$ cat src/rtl/wide_add_pkg.sv
`default_nettype none
// ============================================================================
// Module  : wide_add_pkg
// Purpose : Shared definitions for the wide_add_seq multi-cycle adder:
//           per-cycle chunk width, sequencer state type and a helper that
//           derives the number of chunks from the operand width.
// Ports   : none (package)
// Config  : none
// Revision: 1.0 - initial release
// ============================================================================
package wide_add_pkg;

  // Width of the shared adder; the sequencer processes this many bits/cycle.
  localparam int CHUNK_W = 32;

  typedef enum logic [1:0] {
    IDLE = 2'd0,
    RUN  = 2'd1,
    DONE = 2'd2
  } seq_state_t;

  // Number of RUN cycles needed for an operand of the given width.
  function automatic int chunk_count(input int width);
    return width / CHUNK_W;
  endfunction

endpackage
`default_nettype wire

$ cat src/rtl/wide_add_seq_cla.sv
`default_nettype none
// ============================================================================
// Module  : wide_add_seq_cla
// Purpose : 32-bit two-level carry-lookahead adder. Bits are grouped in
//           nibbles; group generate/propagate terms feed a second lookahead
//           level that produces every group carry-in directly from i_cin.
// Ports   : i_a    [31:0] in  addend A
//           i_b    [31:0] in  addend B
//           i_cin         in  carry into bit 0
//           o_sum  [32:0] out sum; bit 32 is the carry-out
// Config  : none
// Revision: 1.0 - initial release
// ============================================================================
module wide_add_seq_cla
  import wide_add_pkg::*;
(
  input  logic [CHUNK_W-1:0] i_a,
  input  logic [CHUNK_W-1:0] i_b,
  input  logic               i_cin,
  output logic [CHUNK_W:0]   o_sum
);

  localparam int c_NGRP = CHUNK_W / 4;

  // Carry into position n of an up-to-8-wide lookahead block, written in the
  // flat sum-of-products form so every carry is two gate levels from g/p:
  //   c[n] = cin&p[0..n-1] | g[0]&p[1..n-1] | ... | g[n-1]
  function automatic logic la_carry(input logic [7:0] g, input logic [7:0] p,
                                    input logic cin, input int n);
    logic c;
    logic t;
    c = cin;
    t = 1'b0;
    for (int k = 0; k < 8; k++) begin
      if (k < n) c = c & p[k];
    end
    for (int i = 0; i < 8; i++) begin
      if (i < n) begin
        t = g[i];
        for (int k = 0; k < 8; k++) begin
          if (k > i && k < n) t = t & p[k];
        end
        c = c | t;
      end
    end
    return c;
  endfunction

  logic [CHUNK_W-1:0] w_g;
  logic [CHUNK_W-1:0] w_p;
  logic [CHUNK_W-1:0] w_c;
  logic [c_NGRP-1:0]  w_gg;
  logic [c_NGRP-1:0]  w_gp;
  logic [c_NGRP:0]    w_cg;

  assign w_g = i_a & i_b;
  assign w_p = i_a ^ i_b;

  generate
    for (genvar j = 0; j < c_NGRP; j++) begin : g_grp
      // Group generate: carry out of the nibble with zero carry in.
      assign w_gg[j] = la_carry({4'b0, w_g[4*j +: 4]}, {4'b0, w_p[4*j +: 4]}, 1'b0, 4);
      assign w_gp[j] = &w_p[4*j +: 4];
      for (genvar i = 0; i < 4; i++) begin : g_bit
        assign w_c[4*j+i] = la_carry({4'b0, w_g[4*j +: 4]}, {4'b0, w_p[4*j +: 4]},
                                     w_cg[j], i);
      end
    end
    for (genvar j = 0; j <= c_NGRP; j++) begin : g_gcarry
      assign w_cg[j] = la_carry(w_gg, w_gp, i_cin, j);
    end
  endgenerate

  assign o_sum = {w_cg[c_NGRP], w_p ^ w_c};

endmodule
`default_nettype wire

$ cat src/rtl/wide_add_seq.sv
`default_nettype none
// ============================================================================
// Module  : wide_add_seq
// Purpose : Multi-cycle WIDTH-bit adder built on one shared 32-bit CLA. One
//           chunk is added per cycle, LSB first, with the carry chained
//           through a register. Valid/ready on both operand and result side.
// Ports   : clk                 in  rising-edge clock
//           rst                 in  synchronous active-high reset
//           in_valid / in_ready in/out operand handshake
//           a, b  [WIDTH-1:0]   in  operands, sampled at accept
//           c_in                in  carry into bit 0, sampled at accept
//           sub                 in  1 = a-b (only with WIDE_ADD_SEQ_ADD_SUB_EN)
//           out_valid/out_ready out/in result handshake
//           sum   [WIDTH:0]     out result, bit WIDTH = final carry-out
//           busy                out high while RUN or DONE
// Config  : `define WIDE_ADD_SEQ_ADD_SUB_EN to add the sub port and the
//           subtract path (b inverted, carry forced to 1).
// Revision: 1.0 - initial release
// ============================================================================
module wide_add_seq
  import wide_add_pkg::*;
#(
  parameter int WIDTH = 128,
  parameter int CHUNK = 32
) (
  input  logic             clk,
  input  logic             rst,
  input  logic             in_valid,
  output logic             in_ready,
  input  logic [WIDTH-1:0] a,
  input  logic [WIDTH-1:0] b,
  input  logic             c_in,
`ifdef WIDE_ADD_SEQ_ADD_SUB_EN
  input  logic             sub,
`endif
  output logic             out_valid,
  input  logic             out_ready,
  output logic [WIDTH:0]   sum,
  output logic             busy
);

  localparam int NCHUNK = chunk_count(WIDTH);
  localparam int IDX_W  = $clog2(NCHUNK);

  generate
    if (CHUNK != CHUNK_W) begin : g_bad_chunk
      $error("wide_add_seq: CHUNK must be 32");
    end
    if ((WIDTH < 64) || ((WIDTH % CHUNK_W) != 0)) begin : g_bad_width
      $error("wide_add_seq: WIDTH must be a multiple of 32 and >= 64");
    end
  endgenerate

  seq_state_t       r_state;
  seq_state_t       w_next;
  logic [WIDTH-1:0] r_a;
  logic [WIDTH-1:0] r_b;
  logic             r_carry;
  logic [IDX_W-1:0] r_idx;
  logic [WIDTH:0]   r_sum;

  logic             w_accept;
  logic             w_last;
  logic [WIDTH-1:0] w_b_eff;
  logic             w_cin_eff;
  logic [CHUNK_W:0] w_add;

  // Operand conditioning at accept time.
`ifdef WIDE_ADD_SEQ_ADD_SUB_EN
  // a - b = a + ~b + 1; c_in is ignored for a subtract.
  assign w_b_eff   = sub ? ~b : b;
  assign w_cin_eff = sub ? 1'b1 : c_in;
`else
  assign w_b_eff   = b;
  assign w_cin_eff = c_in;
`endif

  assign in_ready  = (r_state == IDLE) && !rst;
  assign w_accept  = in_valid && in_ready;
  assign w_last    = (r_idx == IDX_W'(NCHUNK - 1));
  assign out_valid = (r_state == DONE);
  assign busy      = (r_state != IDLE);
  assign sum       = r_sum;

  // Operand registers shift down one chunk per RUN cycle, so the low chunk
  // is always the one for the current index; no wide mux on the adder input.
  wide_add_seq_cla u_cla (
    .i_a  (r_a[CHUNK_W-1:0]),
    .i_b  (r_b[CHUNK_W-1:0]),
    .i_cin(r_carry),
    .o_sum(w_add)
  );

  always_ff @(posedge clk) begin
    if (rst) begin
      r_state <= IDLE;
    end else begin
      r_state <= w_next;
    end
  end

  always_comb begin
    w_next = r_state;
    case (r_state)
      IDLE:    if (w_accept) w_next = RUN;
      RUN:     if (w_last) w_next = DONE;
      DONE:    if (out_ready) w_next = IDLE;
      default: w_next = IDLE;
    endcase
  end

  always_ff @(posedge clk) begin
    if (rst) begin
      r_a     <= '0;
      r_b     <= '0;
      r_carry <= 1'b0;
      r_idx   <= '0;
      r_sum   <= '0;
    end else begin
      case (r_state)
        IDLE: begin
          if (w_accept) begin
            r_a     <= a;
            r_b     <= w_b_eff;
            r_carry <= w_cin_eff;
            r_idx   <= '0;
          end
        end
        RUN: begin
          r_a     <= r_a >> CHUNK_W;
          r_b     <= r_b >> CHUNK_W;
          r_carry <= w_add[CHUNK_W];
          r_idx   <= w_last ? '0 : r_idx + IDX_W'(1);
          // Result chunks are written in place; older chunks of the previous
          // result remain visible until overwritten.
          for (int k = 0; k < NCHUNK; k++) begin
            if (r_idx == IDX_W'(k)) r_sum[k*CHUNK_W +: CHUNK_W] <= w_add[CHUNK_W-1:0];
          end
          if (w_last) r_sum[WIDTH] <= w_add[CHUNK_W];
        end
        default: ;
      endcase
    end
  end

endmodule
`default_nettype wire

$ cat config.mk
export PLATFORM = ihp-sg13g2
export DESIGN_NAME = wide_add_seq
export DESIGN_NICKNAME = d
export VERILOG_FILES = /design/src/rtl/wide_add_pkg.sv /design/src/rtl/wide_add_seq_cla.sv /design/src/rtl/wide_add_seq.sv
export SDC_FILE = /design/constraint.sdc
export NUM_CORES = 1
export LEC_CHECK = 0
export BUFFER_PORTS_ARGS = -buffer_cell sg13g2_buf_4
export CAP_MARGIN = 0
export CORE_ASPECT_RATIO = 1.5
export CORE_MARGIN = 20
export CORE_UTILIZATION = 50
export CTS_CLUSTER_SIZE = 6
export DETAILED_ROUTE_END_ITERATION = 7
export HOLD_SLACK_MARGIN = 0.1
export PLACE_DENSITY = 0.84
export SYNTH_ARGS = -nofsm -noshare
export SYNTH_HDL_FRONTEND = slang
export SYNTH_SLANG_ARGS = --single-unit
$ cat constraint.sdc
create_clock -name clk -period 2.8 [get_ports clk]
set_clock_uncertainty 0.15 [all_clocks]
set_input_delay 0.42 -clock clk [delete_from_list [all_inputs] [get_ports clk]]
set_output_delay 0.42 -clock clk [all_outputs]
set_load 0.03 [all_outputs]
==> results of run 1 <==
[kinds of logic (layout without fill, tap and decap cells)]
kind of cell              Yosys count  after routing
AOI/OAI and AO/OA                 661            661
xor gates and xnor gates           59             59
buffers and inverters             281            771
DFF                               390            390
muxes                               5              5
other                               1            390
and+or+nand+nor                  1051           1051
[sequential cells by signal (all words and copies together) (netlist names)]
| name | count |
|---|---|
| r_a | 128 |
| r_b | 128 |
| sum | 129 |
| r_state | 2 |
| r_carry | 1 |
| r_idx | 2 |
[how the worst max path moves through the flow]
| stage | end | from | slack, ps | cells after the start |
|---|---|---|---|---|
| after floorplan | sum[63] | r_b[13] | 580 | 15 |
| after global placement | sum[127] | r_b[13] | 450 | 12 |
| after detailed placement | sum[30] | r_b[13] | 350 | 12 |
| after CTS | sum[123] | r_a[6] | 300 | 11 |
| after global routing | sum[123] | r_a[6] | 2 | 11 |
| final | sum[123] | r_a[6] | 240 | 11 |
[cell type report]
| type | count | area (sq um) | area share, % |
|---|---|---|---|
| Sequential cell | 390 | 19100 | 38.7 |
| Multi-Input combinational cell | 1776 | 15300 | 31.0 |
| Timing Repair Buffer | 659 | 7700 | 15.6 |
| Clock buffer | 97 | 4400 | 8.90 |
| Tie cell | 390 | 2830 | 5.73 |
| Inverter | 15 | 81.6 | 0.165 |
[metal layers]
layer / wire, microns / GRT usage (%)
Metal2: 49100 / 32.6
Metal3: 42600 / 19.5
Metal4: 5250 / 0.571
Metal5: 107 / 0
[layout by cell type (no fill, tap or decap), types with 5 or more instances in the layout]
master    instances
buf_1           253
buf_2            11
and3_1            6
and2_1           29
inv_1            15
nor4_1            7
a21oi_2           6
nor3_1           42
mux2_1            5
nand3_1          34
a21o_1           13
o21ai_1          69
nand2_1         534
nand4_1          11
dfrbpq_1        390
nor2_1          341
xor2_1           16
a21oi_1         485
nand2b_1          9
xnor2_1          43
a221oi_1         12
nor2b_1           7
buf_4           392
nand3b_1          7
tiehi           390
or2_1            13
buf_16           97
a22oi_1          76
[per-stage QoR]
stage / hold slack [ps] / cells / utilization (%) / setup slack, ps / area, sq um
after floorplan: 131 / 2837 / - / 582 / 39900
after global placement: 140 / 3230 / 61.7 / 447 / 45000
after detailed placement: 144 / 3230 / 61.7 / 348 / 45000
after CTS: 107 / 3327 / 67.8 / 296 / 49400
after global routing: 104 / 3327 / 67.8 / 2.33 / 49400
final: 146 / 3327 / 67.8 / 243 / 49400
[power groups by stage]
stage | sequential (W) | clock [W] | combinational [W]
6_report | 0.00801 | 0.00703 | 0.00132
5_1_grt | 0.00803 | 0.00725 | 0.00144
4_1_cts | 0.00801 | 0.00703 | 0.00129
3_5_place_dp | 0.00806 | 0 | 0.00127
3_3_place_gp | 0.00805 | 0 | 0.00123
2_1_floorplan | 0.00802 | 0 | 0.000762
[Yosys cell counts (2+ instances only)]
cell type	instances	area [sq um]
nand4_1	11	120
or2_2	2	21.8
nand2b_1	9	81.6
nor4_1	7	76.2
and3_1	6	76.2
dfrbpq_1	390	19100
and2_1	29	263
inv_1	15	81.6
nor3_1	42	381
nand3_1	34	308
a21oi_1	485	4400
buf_16	2	90.7
a221oi_1	12	174
buf_4	9	131
or2_1	13	118
buf_1	216	1570
nand3b_1	7	88.9
buf_2	12	109
and4_2	4	65.3
a22oi_1	76	824
buf_8	27	637
or3_1	2	25.4
xor2_1	16	232
xnor2_1	43	624
o21ai_1	69	626
nand2_1	534	3880
a21oi_2	6	87.1
nor2b_1	7	63.5
nor2_1	341	2470
mux2_1	5	90.7
a21o_1	13	165
[critical path: stages (launching register included)]
cell	delay, ps
dfrbpq_1	260
xnor2_1	150
nor4_1	270
a22oi_1	210
o21ai_1	240
nand3_1	150
o21ai_1	270
nor4_1	90
nor4_1	210
buf_1	200
nand3b_1	130
nand3_1	100
==> results.sh, run 1 <==
export IMPL_cts_htree_levels=4
export IMPL_r2r_start="r_a[6]"
export IMPL_antenna_found_initial=0
export IMPL_hold_buffers=0
export IMPL_dp_final_hpwl_microns=78200
export IMPL_p_int_w=0.0134
export IMPL_maxCapViolations=0
export IMPL_min_from="sum[113]"
export IMPL_cts_root_buf="buf_16"
export IMPL_worstHoldEndpoint="sum[113]"
export IMPL_yosysWarnings=1
export IMPL_drt_vias_per_instance=5.91
export IMPL_drive_above_1_share_pct=15.5
export IMPL_synth_simple_gate_area_share_pct=21.8
export IMPL_seqPwrFrac_pct=49.0
export IMPL_timing_final_crit_share_pct=91.3
export IMPL_clk_pin_slew_worst_paths_ps=20
export IMPL_clk_latency_ps=320
export IMPL_ys_seq_elements=390
export IMPL_fin_nets=3575
export IMPL_routed_wl_microns=97100
export IMPL_reg2reg_to="sum[123]"
export IMPL_place_port_buffers=392
export IMPL_areaGrowthSynthToFinish_pct=33.4
export IMPL_n_antenna_cell=0
export IMPL_start_kind="flip-flop"
export IMPL_drc=0
export IMPL_path_class="flip-flop to flip-flop"
export IMPL_fillCellCount=3367
export IMPL_first_pass_iters=5
export IMPL_wl_per_cell_microns=29.2
export IMPL_max_freq_ghz=0.391
export IMPL_worstPathMaxFanout=8
export IMPL_grt_pass1_wl_microns=144000
export IMPL_fin_setup_tns_ps=0
export IMPL_rows=87
export IMPL_r2r_slack_ps=240
export IMPL_grt_max_degree=17
export IMPL_drv_slew=0
export IMPL_io_pins=393
export IMPL_cts_setup_buffers=0
export IMPL_worstHoldPathCells=2
export IMPL_vias=19700
export IMPL_die_x_microns=262
export IMPL_clock_sinks=390
export IMPL_total_power_w=0.0164
export IMPL_slew_headroom_pct=76.6
export IMPL_synth_area_mux_share_pct=0.245
export IMPL_place_congestion=0.610
export IMPL_ys_types=35
export IMPL_initial_core_util_pct=50.8
export IMPL_yosysSeqAreaShare_pct=51.6
export IMPL_dr_first_iter_drc_count=1272
export IMPL_ys_flop_type="dfrbpq_1"
export IMPL_ant_nets=0
export IMPL_hp_class="flip-flop to flip-flop"
export IMPL_grt_ovfl_total=0
export IMPL_crit_required_ps=2830
export IMPL_globalRouteTotalUtil_pct=12.8
export IMPL_swShare_pct=18.2
export IMPL_synth_comb_area_leader="simple AND/OR/NAND/NOR gates"
export IMPL_arrival_ps=2590
export IMPL_numCtsBuffers=82
export IMPL_synth_compound_area_share_pct=16.9
export IMPL_synth_avg_cell_area_sq_um=15.1
export IMPL_status="complete, but fails checks"
export IMPL_grt_pass1_vias=19100
export IMPL_num_tap_cells=0
export IMPL_leakage_nw=1850
export IMPL_worstRegToRegCells=11
export IMPL_combPwrFrac_pct=8.1
export IMPL_clockBufferDepth=3
export IMPL_clockPowerShare_pct=43.0
export IMPL_synth_xor_area_share_pct=2.31
export IMPL_tightest_slew_ps=587
export IMPL_coreArea_sq_um=72900
export IMPL_drv_fanout=1
export IMPL_synth_cells=2448
export IMPL_hold_viol_final=0
export IMPL_layout_min_cycle_time_ps=2560
export IMPL_die_height_microns=373
export IMPL_rsz0062_at_grt="no"
export IMPL_die_area_sq_um=97900
export IMPL_switching_power_w=0.00297
export IMPL_tritoncts="done"
export IMPL_cp_end_kind="flip-flop"
export IMPL_ir_worst_vdd_v=0.00626
export IMPL_syn_area_sq_um=37000
export IMPL_cts_resized_gates=0
export IMPL_setup_viol=0
export IMPL_failed_checks="max-fanout violations"
export IMPL_p_per_area_nw_per_um2=331
(Power assumes the default switching activity.)
==> inputs of run 2 (changes only) <==
==> constraint.sdc (replaced) <==
create_clock -name clk -period 2.5 [get_ports clk]
set_clock_uncertainty 0.15 [all_clocks]
set_input_delay 0.375 -clock clk [delete_from_list [all_inputs] [get_ports clk]]
set_output_delay 0.375 -clock clk [all_outputs]
set_load 0.03 [all_outputs]
==> run 2 against run 1 <==
Compared with the run above:
- design area is 2.6% higher
- largest cell class unchanged
- the flow still finishes with violations (max-fanout violations)
- utilization increased by 1.7 points
- die area is the same
- critical endpoint is now r_carry
- critical path type unchanged
==> results.sh, run 2 (same netlist as run 1, synthesis figures left out) <==
export IMPL_dp_final_hpwl_microns=78600
export IMPL_tritoncts="done"
export IMPL_clockPowerShare_pct=42.8
export IMPL_grt_ovfl_total=0
export IMPL_preCtsSetupSlack_ps=-8.09
export IMPL_n_antenna_cell=0
export IMPL_die_height_microns=373
export IMPL_ir_worst_vdd_v=0.00669
export IMPL_dpl_cell_count=3244
export IMPL_metal3WireLength_microns=43200
export IMPL_globalRouteTotalUtil_pct=13.0
export IMPL_worstHoldPathCells=3
export IMPL_drc=0
export IMPL_arrival_ps=2450
export IMPL_path_class="flip-flop to flip-flop"
export IMPL_seqPwrFrac_pct=48.8
export IMPL_crit_required_ps=2530
export IMPL_start_kind="flip-flop"
export IMPL_reg2reg_to="r_carry"
export IMPL_largest_reg_flops=129
export IMPL_r2r_slack_ps=80
export IMPL_clock_sinks=390
export IMPL_dr_first_iter_drc_count=1510
export IMPL_io_pins=393
export IMPL_leakage_nw=1810
export IMPL_drv_slew=0
export IMPL_fin_nets=3670
export IMPL_r2r_start="r_b[13]"
export IMPL_place_port_buffers=392
export IMPL_status="complete, but fails checks"
export IMPL_cts_htree_levels=4
export IMPL_min_from="b[96]"
export IMPL_grt_pass1_wl_microns=147000
export IMPL_numCtsBuffers=82
export IMPL_slew_headroom_pct=79.6
export IMPL_hp_class="input port to flip-flop"
export IMPL_die_x_microns=262
export IMPL_hold_viol_final=0
export IMPL_maxCapViolations=0
export IMPL_fin_ws_ps=82.9
export IMPL_worstPathMaxFanout=6
export IMPL_place_congestion=0.610
export IMPL_tightest_slew_ps=510
export IMPL_coreArea_sq_um=72900
export IMPL_routed_wl_microns=99300
export IMPL_post_route_util_pct=69.5
export IMPL_vias=20200
export IMPL_ant_nets=0
export IMPL_clockBufferDepth=3
export IMPL_worstHoldEndpoint="r_b[96]"
export IMPL_swShare_pct=18.2
export IMPL_setup_viol=0
export IMPL_topRoutingLayerUsed="Metal5"
export IMPL_drv_fanout=1
export IMPL_worst_path_max_delay_cell="dfrbpq_1"
export IMPL_layout_common_cells="nand2_1, a21oi_1, buf_4, dfrbpq_1, tiehi"
export IMPL_drive_above_1_share_pct=15.5
export IMPL_final_cells=3422
export IMPL_grt_pass1_vias=19700
export IMPL_worstRegToRegCells=14
export IMPL_switching_power_w=0.00335
export IMPL_layout_commonest_cell="nand2_1"
export IMPL_layout_min_cycle_time_ps=2420
export IMPL_areaGrowthSynthToFinish_pct=36.9
export IMPL_max_freq_ghz=0.414
export IMPL_holdWs_ps=136
export IMPL_crit_chain="or2_2 > a221oi_1 > o21ai_1 > a221oi_1 > buf_1 > o21ai_1 > nand3_1 > buf_4 > buf_2 > o21ai_1 > a221oi_1 > nor2_2 > o21ai_1 > a21oi_2"
export IMPL_wl_metal4_microns=6210
export IMPL_clk_pin_slew_worst_paths_ps=20
export IMPL_drt_metal2_wl_microns=49800
export IMPL_rows=87
export IMPL_crit_top_cell="o21ai_1"
export IMPL_cts_root_buf="buf_16"
export IMPL_antenna_found_initial=0
export IMPL_num_tap_cells=0
export IMPL_drt_vias_per_instance=5.91
export IMPL_first_pass_iters=5
export IMPL_max_stage_delay_ps=240
export IMPL_combPwrFrac_pct=8.5
export IMPL_die_area_sq_um=97900
export IMPL_grt_max_degree=17
export IMPL_p_int_w=0.0150
export IMPL_fillCellCount=3220
export IMPL_clk_latency_ps=320
export IMPL_timing_final_crit_share_pct=96.7
export IMPL_wl_per_cell_microns=29.0
export IMPL_p_per_area_nw_per_um2=363
export IMPL_total_power_w=0.0184
export IMPL_cp_end_kind="flip-flop"
export IMPL_failed_checks="max-fanout violations"
export IMPL_initial_core_util_pct=50.8
## run 2: worst max path at each step
stage | start | to
global placement | r_a[0] | r_carry
CTS | r_b[13] | r_carry
finish | r_b[13] | r_carry
detailed placement | r_b[13] | r_carry
floorplan | r_b[13] | sum[63]
global route | r_b[13] | r_carry
## run 2: repair_timing
item	in CTS	in global routing
gates cloned	0	0
endpoints found under the setup margin	4	51
endpoints found under the hold margin	63	0
pin swaps	2	18
setup buffers	2	19
resized for setup	1	6
hold buffers	60	0
## run 2: stage by stage
stage                     TNS [ps]  cell area [sq um]
after global routing          -143              50700
final                            0              50700
after floorplan                  0              39900
after detailed placement     -8.09              45100
after CTS                        0              50500
after global placement           0              45100
## run 2: critical path, delay by kind of cell, from the launching register on
kind	cells	cell delay [ps]
compound gates	8	1170
simple gates	3	380
buf+inv	3	350
flops	1	240
## run 2: final cells by class
cell class,instances,area (sq um),area share [%]
clock buffers,97,4400,8.68
tie cells,390,2830,5.58
flip-flops and latches,390,19100,37.7
repair buffers,754,8940,17.6
multi-input cells,1776,15300,30.3
inverters,15,81.6,0.161
## run 2: power groups by stage
stage / registers (W) / clock network, W / logic [W]
5_1_grt: 0.00899 / 0.00810 / 0.00170
3_3_place_gp: 0.00901 / 0 / 0.00138
4_1_cts: 0.00897 / 0.00786 / 0.00151
2_1_floorplan: 0.00898 / 0 / 0.000853
3_5_place_dp: 0.00903 / 0 / 0.00143
6_report: 0.00897 / 0.00786 / 0.00156
## run 2: metal layers
metal,GRT usage (%),vias to the layer above
Metal1,-,10000
Metal2,32.9,9315
Metal3,19.9,906
Metal4,0.832,8
Metal5,0,-
